$ cat config.mk
export PLATFORM = asap7
export DESIGN_NAME = uart_io_ctrl
export DESIGN_NICKNAME = d
export VERILOG_FILES = /design/src/rtl/uart_io_pkg.sv /design/src/rtl/sync_fifo.sv /design/src/rtl/uart_io_ctrl.sv
export SDC_FILE = /design/constraint.sdc
export NUM_CORES = 1
export LEC_CHECK = 0
export BUFFER_PORTS_ARGS = -buffer_cell BUFx2_ASAP7_75t_R
export CORE_ASPECT_RATIO = 0.7
export CORE_MARGIN = 1.2
export CORE_UTILIZATION = 35
export CORNER = BC
export CTS_CLUSTER_SIZE = 8
export DETAILED_ROUTE_END_ITERATION = 8
export GPL_TIMING_DRIVEN = 0
export HOLD_SLACK_MARGIN = 3.0
export PLACE_DENSITY = 0.65
export SLEW_MARGIN = 40
export SYNTH_ARGS = -nofsm -noshare
export SYNTH_HDL_FRONTEND = slang
export SYNTH_SLANG_ARGS = --single-unit
$ cat constraint.sdc
# times in ps, capacitances in fF
create_clock -name clk -period 320 [get_ports clk]
set_input_delay 32 -clock clk [delete_from_list [all_inputs] [get_ports clk]]
set_output_delay 32 -clock clk [all_outputs]
set_load 1 [all_outputs]
$ cat src/rtl/uart_io_pkg.sv
// Shared constants for the UART device controller: register map, status/ctrl bits, FSM states.
package uart_io_pkg;

    localparam logic [1:0] REG_DATA = 2'd0;
    localparam logic [1:0] REG_STAT = 2'd1;
    localparam logic [1:0] REG_DIV  = 2'd2;

    localparam int unsigned ST_RX_VALID  = 0;
    localparam int unsigned ST_RX_FULL   = 1;
    localparam int unsigned ST_TX_FULL   = 2;
    localparam int unsigned ST_TX_EMPTY  = 3;
    localparam int unsigned ST_TX_BUSY   = 4;
    localparam int unsigned ST_RX_OVR    = 5;
    localparam int unsigned ST_FRAME_ERR = 6;
    localparam int unsigned ST_TX_OVF    = 7;

    localparam int unsigned CTRL_POP = 0;
    localparam int unsigned CTRL_CLR = 1;

    typedef enum logic [1:0] {TxIdle, TxStart, TxData, TxStop} tx_state_e;
    typedef enum logic [1:0] {RxIdle, RxStart, RxData, RxStop} rx_state_e;

endpackage

$ cat src/rtl/sync_fifo.sv
// Single-clock FIFO; a push into a full FIFO is accepted only when a pop happens in the same cycle.
module sync_fifo #(
    parameter int unsigned WIDTH = 8,
    parameter int unsigned DEPTH = 16
) (
    input  logic                     clk,
    input  logic                     reset,
    input  logic                     push,
    input  logic                     pop,
    input  logic [WIDTH-1:0]         wdata,
    output logic [WIDTH-1:0]         head,
    output logic                     full,
    output logic                     empty,
    output logic [$clog2(DEPTH):0]   count
);
    localparam int unsigned AW = $clog2(DEPTH);

    logic [WIDTH-1:0] mem_q [DEPTH];
    logic [AW-1:0]    wptr_q, rptr_q;
    logic [AW:0]      count_q;
    logic             do_push, do_pop;

    assign empty   = (count_q == '0);
    assign full    = (count_q == (AW+1)'(DEPTH));
    assign do_pop  = pop & ~empty;
    assign do_push = push & (~full | do_pop);
    assign head    = mem_q[rptr_q];
    assign count   = count_q;

    always_ff @(posedge clk or posedge reset) begin
        if (reset) begin
            wptr_q  <= '0;
            rptr_q  <= '0;
            count_q <= '0;
        end else begin
            if (do_push) wptr_q <= wptr_q + AW'(1);
            if (do_pop)  rptr_q <= rptr_q + AW'(1);
            if (do_push != do_pop) begin
                count_q <= do_push ? count_q + (AW+1)'(1) : count_q - (AW+1)'(1);
            end
        end
    end

    // Storage needs no reset: pointers and count define validity.
    always_ff @(posedge clk) begin
        if (do_push) mem_q[wptr_q] <= wdata;
    end

endmodule

$ cat src/rtl/uart_io_ctrl.sv
// Memory-mapped UART controller: bus register file, TX/RX FIFOs, TX and RX serial FSMs.
module uart_io_ctrl import uart_io_pkg::*; #(
    parameter int unsigned DATA_BITS  = 8,
    parameter int unsigned FIFO_DEPTH = 16,
    parameter int unsigned DIV_W      = 16,
    parameter int unsigned DIV_RESET  = 868
) (
    input  logic        clk,
    input  logic        reset,
    input  logic        we,
    input  logic [1:0]  reg_sel,
    input  logic        cs,
    input  logic [15:0] in,
    output logic [15:0] out,
    input  logic        rx,
    output logic        tx
);
    localparam int unsigned CW = $clog2(FIFO_DEPTH) + 1;
    localparam int unsigned BW = $clog2(DATA_BITS);

    logic acc_q, access, wr_data, wr_stat, wr_div, cpu_pop, cpu_clr;
    logic [DIV_W-1:0] div_q;

    assign access  = cs & we & ~acc_q;
    assign wr_data = access & (reg_sel == REG_DATA);
    assign wr_stat = access & (reg_sel == REG_STAT);
    assign wr_div  = access & (reg_sel == REG_DIV);
    assign cpu_pop = wr_stat & in[CTRL_POP];
    assign cpu_clr = wr_stat & in[CTRL_CLR];

    always_ff @(posedge clk or posedge reset) begin
        if (reset) begin
            acc_q <= 1'b0;
            div_q <= DIV_W'(DIV_RESET);
        end else begin
            acc_q <= cs & we;
            if (wr_div) div_q <= (in[DIV_W-1:0] < DIV_W'(2)) ? DIV_W'(2) : in[DIV_W-1:0];
        end
    end

    logic [DATA_BITS-1:0] tx_head, rx_head;
    logic                 tx_full, tx_empty, rx_full, rx_empty, tx_pop, rx_push;
    logic [CW-1:0]        tx_count, rx_count;

    sync_fifo #(.WIDTH(DATA_BITS), .DEPTH(FIFO_DEPTH)) u_tx_fifo (
        .clk(clk), .reset(reset), .push(wr_data), .pop(tx_pop), .wdata(in[DATA_BITS-1:0]),
        .head(tx_head), .full(tx_full), .empty(tx_empty), .count(tx_count)
    );

    logic [DATA_BITS-1:0] rx_sh_q, rx_sh_d;

    sync_fifo #(.WIDTH(DATA_BITS), .DEPTH(FIFO_DEPTH)) u_rx_fifo (
        .clk(clk), .reset(reset), .push(rx_push), .pop(cpu_pop), .wdata(rx_sh_q),
        .head(rx_head), .full(rx_full), .empty(rx_empty), .count(rx_count)
    );

    // TX FSM: each bit length is taken from div_q when the bit starts.
    tx_state_e            tx_state_q, tx_state_d;
    logic [DIV_W-1:0]     tx_cnt_q, tx_cnt_d;
    logic [BW-1:0]        tx_bit_q, tx_bit_d;
    logic [DATA_BITS-1:0] tx_sh_q, tx_sh_d;

    always_comb begin
        tx_state_d = tx_state_q;
        tx_cnt_d   = tx_cnt_q;
        tx_bit_d   = tx_bit_q;
        tx_sh_d    = tx_sh_q;
        tx_pop     = 1'b0;
        tx         = 1'b1;
        unique case (tx_state_q)
            TxIdle: begin
                if (!tx_empty) begin
                    tx_pop     = 1'b1;
                    tx_sh_d    = tx_head;
                    tx_cnt_d   = div_q - DIV_W'(1);
                    tx_state_d = TxStart;
                end
            end
            TxStart: begin
                tx = 1'b0;
                if (tx_cnt_q == '0) begin
                    tx_cnt_d   = div_q - DIV_W'(1);
                    tx_bit_d   = '0;
                    tx_state_d = TxData;
                end else tx_cnt_d = tx_cnt_q - DIV_W'(1);
            end
            TxData: begin
                tx = tx_sh_q[0];
                if (tx_cnt_q == '0) begin
                    tx_cnt_d = div_q - DIV_W'(1);
                    tx_sh_d  = tx_sh_q >> 1;
                    if (tx_bit_q == BW'(DATA_BITS - 1)) tx_state_d = TxStop;
                    else tx_bit_d = tx_bit_q + BW'(1);
                end else tx_cnt_d = tx_cnt_q - DIV_W'(1);
            end
            TxStop: begin
                if (tx_cnt_q == '0) tx_state_d = TxIdle;
                else tx_cnt_d = tx_cnt_q - DIV_W'(1);
            end
            default: tx_state_d = TxIdle;
        endcase
    end

    // RX: 2-FF synchroniser plus one more stage for falling-edge detection.
    logic rx_s1_q, rx_s2_q, rx_s3_q, rx_fall, frame_set;
    rx_state_e        rx_state_q, rx_state_d;
    logic [DIV_W-1:0] rx_cnt_q, rx_cnt_d;
    logic [BW-1:0]    rx_bit_q, rx_bit_d;

    assign rx_fall = rx_s3_q & ~rx_s2_q;

    always_comb begin
        rx_state_d = rx_state_q;
        rx_cnt_d   = rx_cnt_q;
        rx_bit_d   = rx_bit_q;
        rx_sh_d    = rx_sh_q;
        rx_push    = 1'b0;
        frame_set  = 1'b0;
        unique case (rx_state_q)
            RxIdle: begin
                if (rx_fall) begin
                    rx_cnt_d   = (div_q >> 1) - DIV_W'(1);
                    rx_state_d = RxStart;
                end
            end
            RxStart: begin
                if (rx_cnt_q != '0) rx_cnt_d = rx_cnt_q - DIV_W'(1);
                else if (rx_s2_q) rx_state_d = RxIdle;
                else begin
                    rx_cnt_d   = div_q - DIV_W'(1);
                    rx_bit_d   = '0;
                    rx_state_d = RxData;
                end
            end
            RxData: begin
                if (rx_cnt_q != '0) rx_cnt_d = rx_cnt_q - DIV_W'(1);
                else begin
                    rx_cnt_d = div_q - DIV_W'(1);
                    rx_sh_d  = {rx_s2_q, rx_sh_q[DATA_BITS-1:1]};
                    if (rx_bit_q == BW'(DATA_BITS - 1)) rx_state_d = RxStop;
                    else rx_bit_d = rx_bit_q + BW'(1);
                end
            end
            RxStop: begin
                if (rx_cnt_q != '0) rx_cnt_d = rx_cnt_q - DIV_W'(1);
                else begin
                    rx_push    = rx_s2_q;
                    frame_set  = ~rx_s2_q;
                    rx_state_d = RxIdle;
                end
            end
            default: rx_state_d = RxIdle;
        endcase
    end

    logic tx_ovf_q, rx_ovr_q, frame_err_q;

    always_ff @(posedge clk or posedge reset) begin
        if (reset) begin
            tx_state_q  <= TxIdle;
            tx_cnt_q    <= '0;
            tx_bit_q    <= '0;
            tx_sh_q     <= '0;
            rx_state_q  <= RxIdle;
            rx_cnt_q    <= '0;
            rx_bit_q    <= '0;
            rx_sh_q     <= '0;
            rx_s1_q     <= 1'b1;
            rx_s2_q     <= 1'b1;
            rx_s3_q     <= 1'b1;
            tx_ovf_q    <= 1'b0;
            rx_ovr_q    <= 1'b0;
            frame_err_q <= 1'b0;
        end else begin
            tx_state_q  <= tx_state_d;
            tx_cnt_q    <= tx_cnt_d;
            tx_bit_q    <= tx_bit_d;
            tx_sh_q     <= tx_sh_d;
            rx_state_q  <= rx_state_d;
            rx_cnt_q    <= rx_cnt_d;
            rx_bit_q    <= rx_bit_d;
            rx_sh_q     <= rx_sh_d;
            rx_s1_q     <= rx;
            rx_s2_q     <= rx_s1_q;
            rx_s3_q     <= rx_s2_q;
            // New error events win over a simultaneous clear.
            tx_ovf_q    <= (tx_ovf_q & ~cpu_clr) | (wr_data & tx_full & ~tx_pop);
            rx_ovr_q    <= (rx_ovr_q & ~cpu_clr) | (rx_push & rx_full & ~(cpu_pop & ~rx_empty));
            frame_err_q <= (frame_err_q & ~cpu_clr) | frame_set;
        end
    end

    logic [7:0] status;
    logic       unused_sig;

    assign unused_sig = ^{tx_count, rx_count, in};

    always_comb begin
        status               = '0;
        status[ST_RX_VALID]  = ~rx_empty;
        status[ST_RX_FULL]   = rx_full;
        status[ST_TX_FULL]   = tx_full;
        status[ST_TX_EMPTY]  = tx_empty;
        status[ST_TX_BUSY]   = (tx_state_q != TxIdle);
        status[ST_RX_OVR]    = rx_ovr_q;
        status[ST_FRAME_ERR] = frame_err_q;
        status[ST_TX_OVF]    = tx_ovf_q;
        out = '0;
        if (cs) begin
            case (reg_sel)
                REG_DATA: if (!rx_empty) out = 16'(rx_head);
                REG_STAT: out = 16'(status);
                REG_DIV:  out = 16'(div_q);
                default:  out = '0;
            endcase
        end
    end

endmodule

Word level (Yosys, flattened, before mapping)

Memory sizes are Yosys's and may differ from the RTL's.
Cells that the tools add are included.

Flip-flop bits (word level): 107
RAM bits: 256
Input port bits: 23
Output and inout bits: 17
Word-level logic and storage cells: 175
Memories kept: 2

Add/sub/neg operators: 14
$lt $le $gt $ge: 1
Eq/ne operators: 30
Multiplexer cells: 52
Bitwise logic cells: 34
Reduce and logical (&&, ||, !) cells: 20

Memories:

| memory          | words | bits a word | rd ports | clocked after memory_dff | wr ports | line            | text |
|---|---|---|---|---|---|---|---|
| u_rx_fifo.mem_q | 16    | 8           | 1        | 0                        | 1        | sync_fifo.sv:18 | `logic [WIDTH-1:0] mem_q [DEPTH];` |
| u_tx_fifo.mem_q | 16    | 8           | 1        | 0                        | 1        | sync_fifo.sv:18 |  |

Operators with widths:

| operator                                                              | number |
|---|---|
| 16-bit 2-to-1 mux                                                     | 10 |
| 16-bit one-hot mux with 3 select lines                                | 2 |
| 16-bit one-hot mux with 4 select lines                                | 1 |
| 16-bit by 1-bit subtractor with 16-bit output, second input constant  | 3 |
| 2-bit inequality test, second input constant                          | 15 |
| 8-bit 2-to-1 mux                                                      | 3 |
| 2-bit 2-to-1 mux                                                      | 11 |
| 3-bit 2-to-1 mux                                                      | 7 |
| 1-bit AND                                                             | 19 |
| 4-bit by 1-bit adder with 4-bit output, second input constant         | 4 |
| 16-bit zero test                                                      | 1 |
| 16-bit by 2-bit < comparator with 1-bit output, second input constant | 1 |
| 2-bit one-hot mux with 4 select lines                                 | 2 |
| 8-bit one-hot mux with 2 select lines                                 | 1 |
| 16-bit nonzero test                                                   | 1 |
| 15-bit by 1-bit subtractor with 16-bit output, second input constant  | 1 |
| 5-bit AND reduction                                                   | 3 |
| 3-bit one-hot mux with 2 select lines                                 | 2 |
| 5-bit by 1-bit adder with 5-bit output, second input constant         | 2 |
| 2-bit == test, second input constant                                  | 5 |
| 5-bit == test, second input constant                                  | 2 |
| 5-bit zero test                                                       | 2 |
| 1-bit 2-to-1 mux                                                      | 10 |
| 5-bit 2-to-1 mux                                                      | 2 |
| 15 further kinds                                                      | 41 |

Longest topological paths before layout

Gate-level depths: netlist of run 1.

Word-level depth: 9
Depth in mapped cells: 13
Gate-level depth less buffers: 11

By module

A second synthesis of run 1 with hierarchy kept.

Cells, all modules: 2195
Area total of the unflattened synthesis: 286.789 um^2

By module, submodules not included:

| module                | times used | cells each | area each (um^2) |
|---|---|---|---|
| sync_fifo (u_rx_fifo) | 1          | 799        | 102.512 |
| sync_fifo (u_tx_fifo) | 1          | 768        | 96.840 |
| uart_io_ctrl          | 1          | 628        | 87.436 |

Least setup slack after synthesis of run 1

No wires, ideal clock.

Path type: reg2reg
From: register rx_cnt_q[1]
To: register u_rx_fifo.count_q[3] (netlist: u_rx_fifo.count[3])
Library setup time: 14.7 ps
Arrival time: 290.1 ps
Data required time: 305.3 ps
Path slack: 15.2 ps
Stages on the path, launching flop included: 12
Path buffers: 1
Cells stage by stage: DFFASRHQNx1 AND5x2 AND2x2 BUFx2 AND4x1 NAND2x1 INVx1 FAx1 FAx1 XOR2x1 AND2x2 XNOR2x2

Word-level cells in the longest chain between the ends: 5
Elaborated cells between the ends (all ways): 6
Classes of those cells: eq/ne (1); mux (3); bitwise (1); reduce/logical (1)

Ends and longest elaborated chain:

| element                                                          | line                             | text |
|---|---|---|
| from (decl)                                                      | uart_io_ctrl.sv:107              | `logic [DIV_W-1:0] rx_cnt_q, rx_cnt_d;` |
| from (signal assigned)                                           | uart_io_ctrl.sv:180              | `rx_cnt_q <= rx_cnt_d;` |
| 16-bit nonzero test *                                            | uart_io_ctrl.sv:145              | `if (rx_cnt_q != '0) rx_cnt_d = rx_cnt_q - DIV_W'(1);` |
| 1-bit 2-to-1 mux *                                               | uart_io_ctrl.sv:145              |  |
| 1-bit 2-to-1 mux *                                               | uart_io_ctrl.sv:119              | `unique case (rx_state_q)` |
| 1-bit AND *                                                      | sync_fifo.sv:26                  | `assign do_push = push & (~full \| do_pop);` |
| via u_rx_fifo.do_push                                            | sync_fifo.sv:21                  | `logic do_push, do_pop;` |
| 5-bit 2-to-1 mux / 1-bit inequality test (equally long branches) | sync_fifo.sv:39, sync_fifo.sv:38 |  |
| to (signal assigned)                                             | sync_fifo.sv:39                  | `count_q <= do_push ? count_q + (AW+1)'(1) : count_q - (AW+1)'(1);` |
| to (decl)                                                        | sync_fifo.sv:20                  | `logic [AW:0] count_q;` |

The timed path passes the listed nets; every way through them passes the cells marked *.
A chain may end at the register's enable or synchronous reset.

Worst setup path after layout of run 1

From: register u_rx_fifo.rptr_q[0]
To: output port out[4]

Word-level cells in the longest chain between the ends: 4

Ends and longest elaborated chain:

| element                                | line                | text |
|---|---|---|
| from (decl)                            | sync_fifo.sv:19     | `logic [AW-1:0] wptr_q, rptr_q;` |
| from (signal assigned)                 | sync_fifo.sv:37     | `if (do_pop) rptr_q <= rptr_q + AW'(1);` |
| memory 16 x 8 bit                      | n/a                 |  |
| 8-bit 2-to-1 mux                       | uart_io_ctrl.sv:211 | `REG_DATA: if (!rx_empty) out = 16'(rx_head);` |
| 16-bit one-hot mux with 3 select lines | uart_io_ctrl.sv:210 | `case (reg_sel)` |
| 16-bit 2-to-1 mux                      | uart_io_ctrl.sv:209 | `if (cs) begin` |
| to (decl)                              | uart_io_ctrl.sv:14  | `output logic [15:0] out,` |

No other way between the ends.

==> flow_summary.json, run 1 <==
{
  "cts-root-buf": "BUFx8",
  "hp-start": "reg_sel[0]",
  "power_density_nw_per_um2": 19000,
  "yosys_register_bits": 363,
  "die_h_um": 26.3,
  "final_common_cell": "NAND2x1",
  "drv_cap": 0,
  "core-area_um2": 800,
  "drtPass1Iterations": 4,
  "yosys.area.top_type_share_pct": 26.1,
  "ys_async_sr_fraction_pct": 29.5,
  "r2r-start": "rx_cnt_q[0]$_DFFE_PP0P_",
  "ctsLongestPathBuffers": 3,
  "crit_type": "register to primary output",
  "ioPinCount": 40,
  "regToRegEndpoint": "u_rx_fifo.count[3]$_DFFE_PP0P_",
  "reg2reg_depth": 11,
  "fin_crit_sh_pct": 103,
  "n_antenna_cell": 0,
  "start_util_pct": 35.7,
  "clock_skew_ps": 9.41,
  "gr-total-overflow": 0,
  "grt_max_degree": 34,
  "drive_above_1_share_pct": 38.7,
  "globalRouteTotalUtil_pct": 8.80,
  "ir_drop_uv": 6870,
  "slew_headroom_pct": 67.7,
  "min_path_cells": 4,
  "dr.first_iter.drc_count": 592,
  "die_w_um": 36.6,
  "yosysSeqAreaShare_pct": 40.3,
  "final_antenna_net_count": 0,
  "via_per_inst": 7.99,
  "wl_per_cell_um": 2.70,
  "synthCells": 2179,
  "status": "finished, violations left",
  "arrival_ps": 297,
  "area_growth_pct": 14.2,
  "io_buffers": 31,
  "cts_max_level": 2,
  "synth.distinct_cells": 42,
  "finalPower_mw": 6.20,
  "final_cell_mix": "NAND2x1, OA21x2, DFFHQNx1",
  "clkSinkCount": 363,
  "worstMarginPinSlew_ps": 104,
  "final_max_slew_viol_count": 0,
  "startpoint_type": "register",
  "holdCritPathClass": "primary input to register",
  "cp-end-kind": "primary output",
  "worstPathRequired_ps": 288,
  "whs_endpoint": "div_q[1]$_DFFE_PP0P_",
  "ff2ff_setup_slack_ps": 12,
  "finalSetupViolCount": 8,
  "wl_mm": 7.25,
  "yosysWarningCount": 1,
  "rsz0062_at_grt": "yes",
  "path_max_fanout": 10,
  "post-place-ws_ps": -8.32,
  "vias": 21500,
  "fin_ws_ps": -8.52,
  "place_congestion": 0.626,
  "ys.flop_type": "DFFHQNx1",
  "hold_viol": 0,
  "cts_made_buffers": 51,
  "synth_top_area_cell": "DFFHQNx1",
  "grt_pass1_vias": 18700,
  "route.detailed.drc": 0,
  "hpwl_mm": 5.19,
  "clkTransAtPathRegs_ps": 9,
  "post-route-min-period_ps": 329,
  "synthTopCellsByArea": "DFFHQNx1, DFFASRHQNx1, NAND2x1",
  "max_freq_mhz": 3040,
  "fin_nets": 2469,
  "dieArea_um2": 962,
  "power_leakage_nw": 228,
  "grt_pass1_wl_mm": 10.7,
  "insertion_delay_ps": 78,
  "syn_area_um2": 286,
  "violations": "negative setup slack",
  "avgSynthCellArea_um2": 0.131,
  "cts_tree": "done",
  "rows": 87
}
## power by group
part / internal, mW / total [mW] / switching (mW)
Combinational: 0.882 / 1.64 / 0.755
Clock: 1.56 / 2.38 / 0.820
Sequential: 1.99 / 2.19 / 0.205
Total: 4.42 / 6.20 / 1.78
## metrics by stage
stage / util (%) / TNS [ps] / instances / instance area (um2) / hold WS, ps
CTS: 40.7 / -74.7 / 2686 / 326 / 3.04
global placement: 37.4 / -1078 / 2534 / 299 / 31.8
detailed placement: 37.5 / -8.33 / 2537 / 300 / 31.7
finish: 40.8 / -47.4 / 2687 / 326 / 7.85
floorplan: - / 0 / 2285 / 290 / 22.0
global route: 40.8 / -127 / 2687 / 326 / 5.10
## worst max-delay path: stages (launching register included)
cell         delay (ps)
DFFASRHQNx1          42
BUFx6f               19
BUFx6f               18
NAND2x1               7
OA211x2              27
OR3x1                25
OA211x2              30
OA21x2               17
OA21x2               17
BUFx3                13
## kinds of logic (layout without fill, tap and decap cells)
family	count (synthesis)	count (layout)	share of synthesized area, %
flip-flops	363	363	40.3
adder cells (fa/ha/maj)	8	8	0.469
buffers and inverters	388	572	8.39
other	1	107	0.0153
XOR/XNOR	42	42	2.36
AND/OR/NAND/NOR	743	743	24.1
AO/OA/AOI/OAI	634	634	24.3
## metal layers
| layer | up-vias | global-route usage (%) | routed length [um] |
|---|---|---|---|
| M5 | 2 | 1.54 | 147 |
| M3 | 1459 | 14.6 | 2950 |
| M6 | 0 | 0 | 1 |
| M2 | 12100 | 24.4 | 3210 |
| M4 | 148 | 2.75 | 937 |
| M1 | 7754 | - | - |
| M7 | - | 0 | 0 |
## repair_timing
action                     CTS  global route
resized for setup           66             4
pin swaps                   20            20
hold buffers                60             0
hold endpoints to repair    92             0
setup buffers                5             1
setup endpoints to repair   11            11
gates cloned                 5             0
## flip-flops by register name, indices dropped and copies added, names as in the netlist, 5 cells and up
signal / count
div_q: 16
u_rx_fifo.mem_q: 128
u_tx_fifo.mem_q: 128
tx_sh_q: 8
u_rx_fifo.count: 5
tx_cnt_q: 16
rx_cnt_q: 16
u_tx_fifo.count: 5
rx_sh_q: 8
## Yosys cell counts (39+ instances only)
cell type	count
AND2x2	104
AND3x1	54
AO21x1	77
AOI21x1	83
BUFx2	148
DFFASRHQNx1	107
DFFHQNx1	256
INVx1	203
NAND2x1	364
NOR2x1	46
OA211x2	135
OA21x2	259
OR3x1	74
XNOR2x2	39
## final cells by class
cell class / count / area (um2)
fill: 3747 / 474
multi-input combinational: 1427 / 147
sequential: 363 / 115
clock buffer: 77 / 17.9
buffer: 183 / 16.6
inverter: 204 / 9.03
timing repair buffer: 105 / 8.88
tap: 218 / 6.36
tie: 107 / 4.68
clock inverter: 3 / 1.08
## worst max-delay path by stage
stage                     slack, ps                              to                       startpoint
final                            -9                          out[4]  u_rx_fifo.rptr_q[0]$_DFFE_PP0P_
after global placement         -116            div_q[8]$_DFFE_PP1P_                            reset
after CTS                       -10                          out[2]  u_rx_fifo.rptr_q[0]$_DFFE_PP0P_
after floorplan                 0.6            div_q[2]$_DFFE_PP1P_                            reset
after global routing            -17                          out[0]  u_rx_fifo.rptr_q[1]$_DFFE_PP0P_
after detailed placement         -8  u_rx_fifo.count[3]$_DFFE_PP0P_          rx_cnt_q[1]$_DFFE_PP0P_
Power figures use the tool's default switching activity.
==> run 2, diff against run 1 <==
- REMOVE_ABC_BUFFERS: default -> 1
==> run 2 against run 1 <==
- the flow still finishes with violations (negative setup slack)
- clock-buffer cell count down 2
- sequential power increased by 2%
- register-to-register slack got worse by 5 ps
- global-route usage decreased by 1.2 points
- utilization fell by 0.84 points
- power shrank 0.21%
- flip-flop and latch count is the same
- critical path depth rose by 1
- clock skew grew 0.17 ps
- critical endpoint is now out[7]
- largest cell class unchanged
- largest power group unchanged
- highest routed layer is now M5
==> flow_summary.json, run 2 (synthesis results as in run 1) <==
{
  "grt_use_m4_pct": 1.77,
  "cp-end-kind": "primary output",
  "place_congestion": 0.561,
  "dieArea_um2": 962,
  "gr-usage-m2_pct": 20.6,
  "die_h_um": 26.3,
  "fin_nets": 2360,
  "globalRouteTotalUtil_pct": 7.61,
  "place_area_um2": 290,
  "power_leakage_nw": 220,
  "power_frac_comb_pct": 25.6,
  "largestRegisters": "u_rx_fifo.mem_q (128), u_tx_fifo.mem_q (128)",
  "fin_crit_sh_pct": 107,
  "busiest_layer": "M2",
  "drv_cap": 0,
  "p_clk_share_pct": 38.3,
  "io_buffers": 39,
  "grt_max_degree": 34,
  "area_growth_pct": 11.8,
  "cts_tree": "done",
  "drt-m2-wl_mm": 2.77,
  "holdCritPathClass": "primary input to register",
  "core-area_um2": 800,
  "rows": 87,
  "final_common_cell": "NAND2x1",
  "dr.first_iter.drc_count": 472,
  "dpl.cell_count": 2393,
  "min_path_cells": 4,
  "violations": "negative setup slack",
  "worstMarginPinSlew_ps": 186,
  "rsz0062_at_grt": "yes",
  "grt_pass1_wl_mm": 9.60,
  "via_per_inst": 7.83,
  "gr-total-overflow": 0,
  "reg2reg_depth": 11,
  "insertion_delay_ps": 79,
  "finalPower_mw": 6.19,
  "clkTransAtPathRegs_ps": 9,
  "final_cell_mix": "NAND2x1, OA21x2, DFFHQNx1",
  "regToRegEndpoint": "u_rx_fifo.count[4]$_DFFE_PP0P_",
  "final_area_um2": 320,
  "status": "finished, violations left",
  "p_int_mw": 4.45,
  "power.share.sequential_pct": 36.1,
  "finalSetupViolCount": 7,
  "die_w_um": 36.6,
  "final_antenna_net_count": 0,
  "cts_made_buffers": 51,
  "ioPinCount": 40,
  "n_antenna_cell": 0,
  "hpwl_mm": 4.12,
  "slew_headroom_pct": 41.9,
  "route.detailed.drc": 0,
  "r2r-start": "u_rx_fifo.count[2]$_DFFE_PP0P_",
  "hp-start": "reg_sel[1]",
  "wl_m4_um": 636,
  "vias": 20200,
  "ir_drop_uv": 6930,
  "power_density_nw_per_um2": 19400,
  "drive_above_1_share_pct": 36.1,
  "hold_viol": 0,
  "final_max_slew_viol_count": 0,
  "ctsLongestPathBuffers": 3,
  "arrival_ps": 310,
  "worstPathRequired_ps": 288,
  "cts_max_level": 2,
  "cts-root-buf": "BUFx8",
  "post-route-min-period_ps": 342,
  "final_util_pct": 39.9,
  "start_util_pct": 35.7,
  "clock_skew_ps": 9.58,
  "path_max_fanout": 7,
  "wl_mm": 6.27,
  "grt_pass1_vias": 17800,
  "swShare_pct": 28.2,
  "ff2ff_setup_slack_ps": 6,
  "startpoint_type": "register",
  "crit_type": "register to primary output",
  "route.m3.wl_mm": 2.72,
  "layoutNonFillerInstCount": 2576,
  "wl_per_cell_um": 2.43,
  "grtUsagem3_pct": 13.5,
  "power_switching_mw": 1.75,
  "drtPass1Iterations": 5,
  "whs_endpoint": "u_rx_fifo.rptr_q[1]$_DFFE_PP0P_",
  "clkSinkCount": 363,
  "fin_ws_ps": -22.1,
  "max_freq_mhz": 2920
}
## run 2: worst max path at each step
| stage | from | endpoint | slack [ps] | depth (start not counted) |
|---|---|---|---|---|
| global route | u_rx_fifo.rptr_q[0]$_DFFE_PP0P_ | out[4] | -29 | 10 |
| finish | u_rx_fifo.rptr_q[0]$_DFFE_PP0P_ | out[7] | -22 | 10 |
| CTS | u_rx_fifo.rptr_q[0]$_DFFE_PP0P_ | out[7] | -22 | 10 |
| global placement | u_tx_fifo.rptr_q[0]$_DFFE_PP0P_ | tx_sh_q[5]$_DFFE_PP0P_ | -274 | 6 |
| detailed placement | rx_state_q[0]$_DFFE_PP0P_ | u_rx_fifo.mem_q[7][5]$_DFFE_PP_ | -58 | 5 |
| floorplan | u_tx_fifo.rptr_q[0]$_DFFE_PP0P_ | tx_sh_q[5]$_DFFE_PP0P_ | -176 | 6 |
## run 2: timing repair
item                                    in CTS  in global routing
hold buffers                                66                  0
gates resized for setup                     29                 10
endpoints found under the hold margin      175                  0
gates cloned                                 5                  1
setup buffers                               27                  5
endpoints found under the setup margin     135                 54
pin swaps                                   19                 13
## run 2: critical path, cell delays in order, from the launching register on
cell and delay (ps):
DFFASRHQNx1 44, BUFx6f 18, BUFx6f 15, BUFx12f 14, NAND2x2 5, OA211x2 25
OR3x1 26, OA211x2 31, OA21x2 18, OA21x2 17, BUFx3 13
## run 2: area by class of cell
cell class / count / area (um2)
tap: 218 / 6.36
clock inverter: 3 / 1.20
sequential: 363 / 115
clock buffer: 75 / 17.7
inverter: 204 / 9.07
timing repair buffer: 178 / 18.4
fill: 3584 / 481
multi-input combinational: 1428 / 147
tie: 107 / 4.68
## run 2: metrics by stage
stage / hold slack [ps] / setup slack (ps) / setup TNS [ps]
floorplan: 22.0 / -176 / -2834
global placement: 32.2 / -274 / -9550
detailed placement: 32.7 / -57.6 / -4180
CTS: 3.10 / -21.7 / -127
global route: 3.71 / -29.3 / -195
finish: 8.52 / -22.1 / -125
## run 2: power by group through the flow
stage          registers [mW]  logic (mW)  clock network (mW)
4_1_cts                  2.24        1.55                2.39
5_1_grt                  2.25        1.64                2.46
6_report                 2.24        1.58                2.37
3_3_place_gp             2.41        1.22                   0
2_1_floorplan            2.36        1.08                   0
3_5_place_dp             2.30        1.34                   0
## run 2: routing by layer
layer | share of wire (%) | up-vias
M7 | 0 | -
M6 | 0 | 0
M5 | 2.2 | 0
M4 | 10 | 134
M3 | 43 | 1148
M2 | 44 | 11400
M1 | - | 7537
==> run 3, diff against run 2 <==
- CTS_BUF_LIST: default -> BUFx2_ASAP7_75t_R BUFx4_ASAP7_75t_R BUFx8_ASAP7_75t_R
==> run 3 against run 2 <==
- the flow still finishes with violations (negative setup slack)
- sequential power hardly changed
- power is 15% lower
- clock power is 37% lower
- via count is 0.73% lower
- non-clock buffer count is 29 lower
- critical path type unchanged
==> flow_summary.json, run 3 (synthesis results as in run 1) <==
{
  "route.detailed.drc": 0,
  "clkTransAtPathRegs_ps": 11,
  "finalSetupViolCount": 7,
  "finalPower_mw": 5.25,
  "final_cell_mix": "NAND2x1, OA21x2, DFFHQNx1",
  "insertion_delay_ps": 70,
  "hold_viol": 0,
  "dr.first_iter.drc_count": 464,
  "max_freq_mhz": 3010,
  "status": "finished, violations left",
  "power.share.sequential_pct": 42.4,
  "crit_type": "register to primary output",
  "slew_headroom_pct": 41.3,
  "hold_slack_ps": 6.49,
  "power_density_nw_per_um2": 17000,
  "rsz0062_at_grt": "yes",
  "fin_ws_ps": -12.2,
  "cp-end-kind": "primary output",
  "startpoint_type": "register",
  "final_util_pct": 38.7,
  "power_leakage_nw": 210,
  "die_w_um": 36.6,
  "die_h_um": 26.3,
  "core-area_um2": 800,
  "ioPinCount": 40,
  "grt_pass1_vias": 17500,
  "vias": 20000,
  "holdCritPathClass": "primary input to register",
  "clock_skew_ps": 6.81,
  "route.m3.wl_mm": 2.69,
  "power_switching_mw": 1.57,
  "grt_max_degree": 34,
  "power_frac_comb_pct": 29.3,
  "final_antenna_net_count": 0,
  "ctsLongestPathBuffers": 3,
  "cts_max_level": 2,
  "wl_per_cell_um": 2.43,
  "wl_mm": 6.20,
  "p_int_mw": 3.68,
  "swShare_pct": 29.9,
  "area_growth_pct": 8.35,
  "worstPathRequired_ps": 288,
  "largestRegisters": "u_rx_fifo.mem_q (128), u_tx_fifo.mem_q (128)",
  "arrival_ps": 300,
  "fin_nets": 2331,
  "drv_cap": 0,
  "cts-root-buf": "BUFx8",
  "drt-m2-wl_mm": 2.74,
  "globalRouteTotalUtil_pct": 7.51,
  "rows": 87,
  "hpwl_mm": 4.12,
  "path_max_fanout": 8,
  "cts_made_buffers": 51,
  "drive_above_1_share_pct": 35.2,
  "via_per_inst": 7.86,
  "cts_tree": "done",
  "p_clk_share_pct": 28.3,
  "ir_drop_uv": 5020,
  "io_buffers": 39,
  "fin_crit_sh_pct": 104,
  "dieArea_um2": 962,
  "gr-total-overflow": 0,
  "grt_pass1_wl_mm": 9.49,
  "wl_m4_um": 627,
  "n_antenna_cell": 0,
  "post-route-min-period_ps": 332,
  "final_common_cell": "NAND2x1",
  "violations": "negative setup slack",
  "clkSinkCount": 363,
  "drtPass1Iterations": 6,
  "nFillCells": 3586,
  "final_max_slew_viol_count": 0,
  "start_util_pct": 35.7,
  "worstMarginPinSlew_ps": 188,
  "place_congestion": 0.561
}
run 3: what timing repair did:
| item | 4_1_cts | 5_1_grt |
|---|---|---|
| hold endpoints to repair | 142 | 0 |
| setup buffers | 21 | 8 |
| gates cloned | 4 | 0 |
| hold buffers | 43 | 0 |
| setup endpoints to repair | 135 | 52 |
| pin swaps | 19 | 9 |
| gates resized for setup | 24 | 6 |
run 3: layer usage:
| layer | part of all wire [%] | track usage (%) |
|---|---|---|
| M4 | 10 | 1.98 |
| M3 | 43 | 13.3 |
| M6 | 0.016 | 0 |
| M7 | 0 | 0 |
| M2 | 44 | 20.2 |
| M5 | 2.2 | 1.37 |
run 3: cell type report:
class / instances / area, um2 / area share, %
clock inverter: 4 / 1.08 / 0.348
clock buffer: 74 / 10.6 / 3.43
multi-input combinational: 1428 / 147 / 47.4
inverter: 204 / 9.04 / 2.92
timing repair buffer: 149 / 15.8 / 5.11
tie: 107 / 4.68 / 1.51
sequential: 363 / 115 / 37.2
tap: 218 / 6.36 / 2.05
run 3: path summary, 6_finish.rpt:
path	slack, ps	to	depth (start not counted)	startpoint
worst max-delay path	-12	out[6]	10	u_rx_fifo.rptr_q[0]$_DFFE_PP0P_
worst min-delay path	6	u_tx_fifo.mem_q[7][1]$_DFFE_PP_	2	in[1]
worst max register to register	11	u_rx_fifo.mem_q[7][3]$_DFFE_PP_	5	rx_cnt_q[7]$_DFFE_PP0P_
worst min register to register	33	rx_s2_q$_DFF_PP1_	1	rx_s1_q$_DFF_PP1_
max in group asynchronous	202	rx_s1_q$_DFF_PP1_	9	reset
min in group asynchronous	14	tx_sh_q[6]$_DFFE_PP0P_	6	reset
run 3: power groups by stage:
stage	Combinational, mW	Sequential [mW]	Clock, mW
floorplan	1.08	2.36	0
global placement	1.22	2.41	0
detailed placement	1.34	2.30	0
CTS	1.50	2.23	1.50
global route	1.59	2.24	1.57
finish	1.54	2.23	1.49
run 3: critical path, cell delays in order (launching register included):
cell	delay (ps)
DFFASRHQNx1	45
BUFx6f	18
BUFx12f	15
BUFx12f	13
NAND2x1	5
OA211x2	26
OR3x1	27
OA211x2	30
OA21x2	17
OA21x2	17
BUFx3	13
run 3: per-stage QoR:
step	std cells	setup TNS [ps]	setup slack [ps]	cell area [um2]
after global routing	2547	-128	-20.1	310
after CTS	2537	-76.6	-13.8	308
final	2547	-58.0	-12.2	310
after detailed placement	2393	-4180	-57.6	290
after floorplan	2101	-2834	-176	275
after global placement	2358	-9550	-274	285
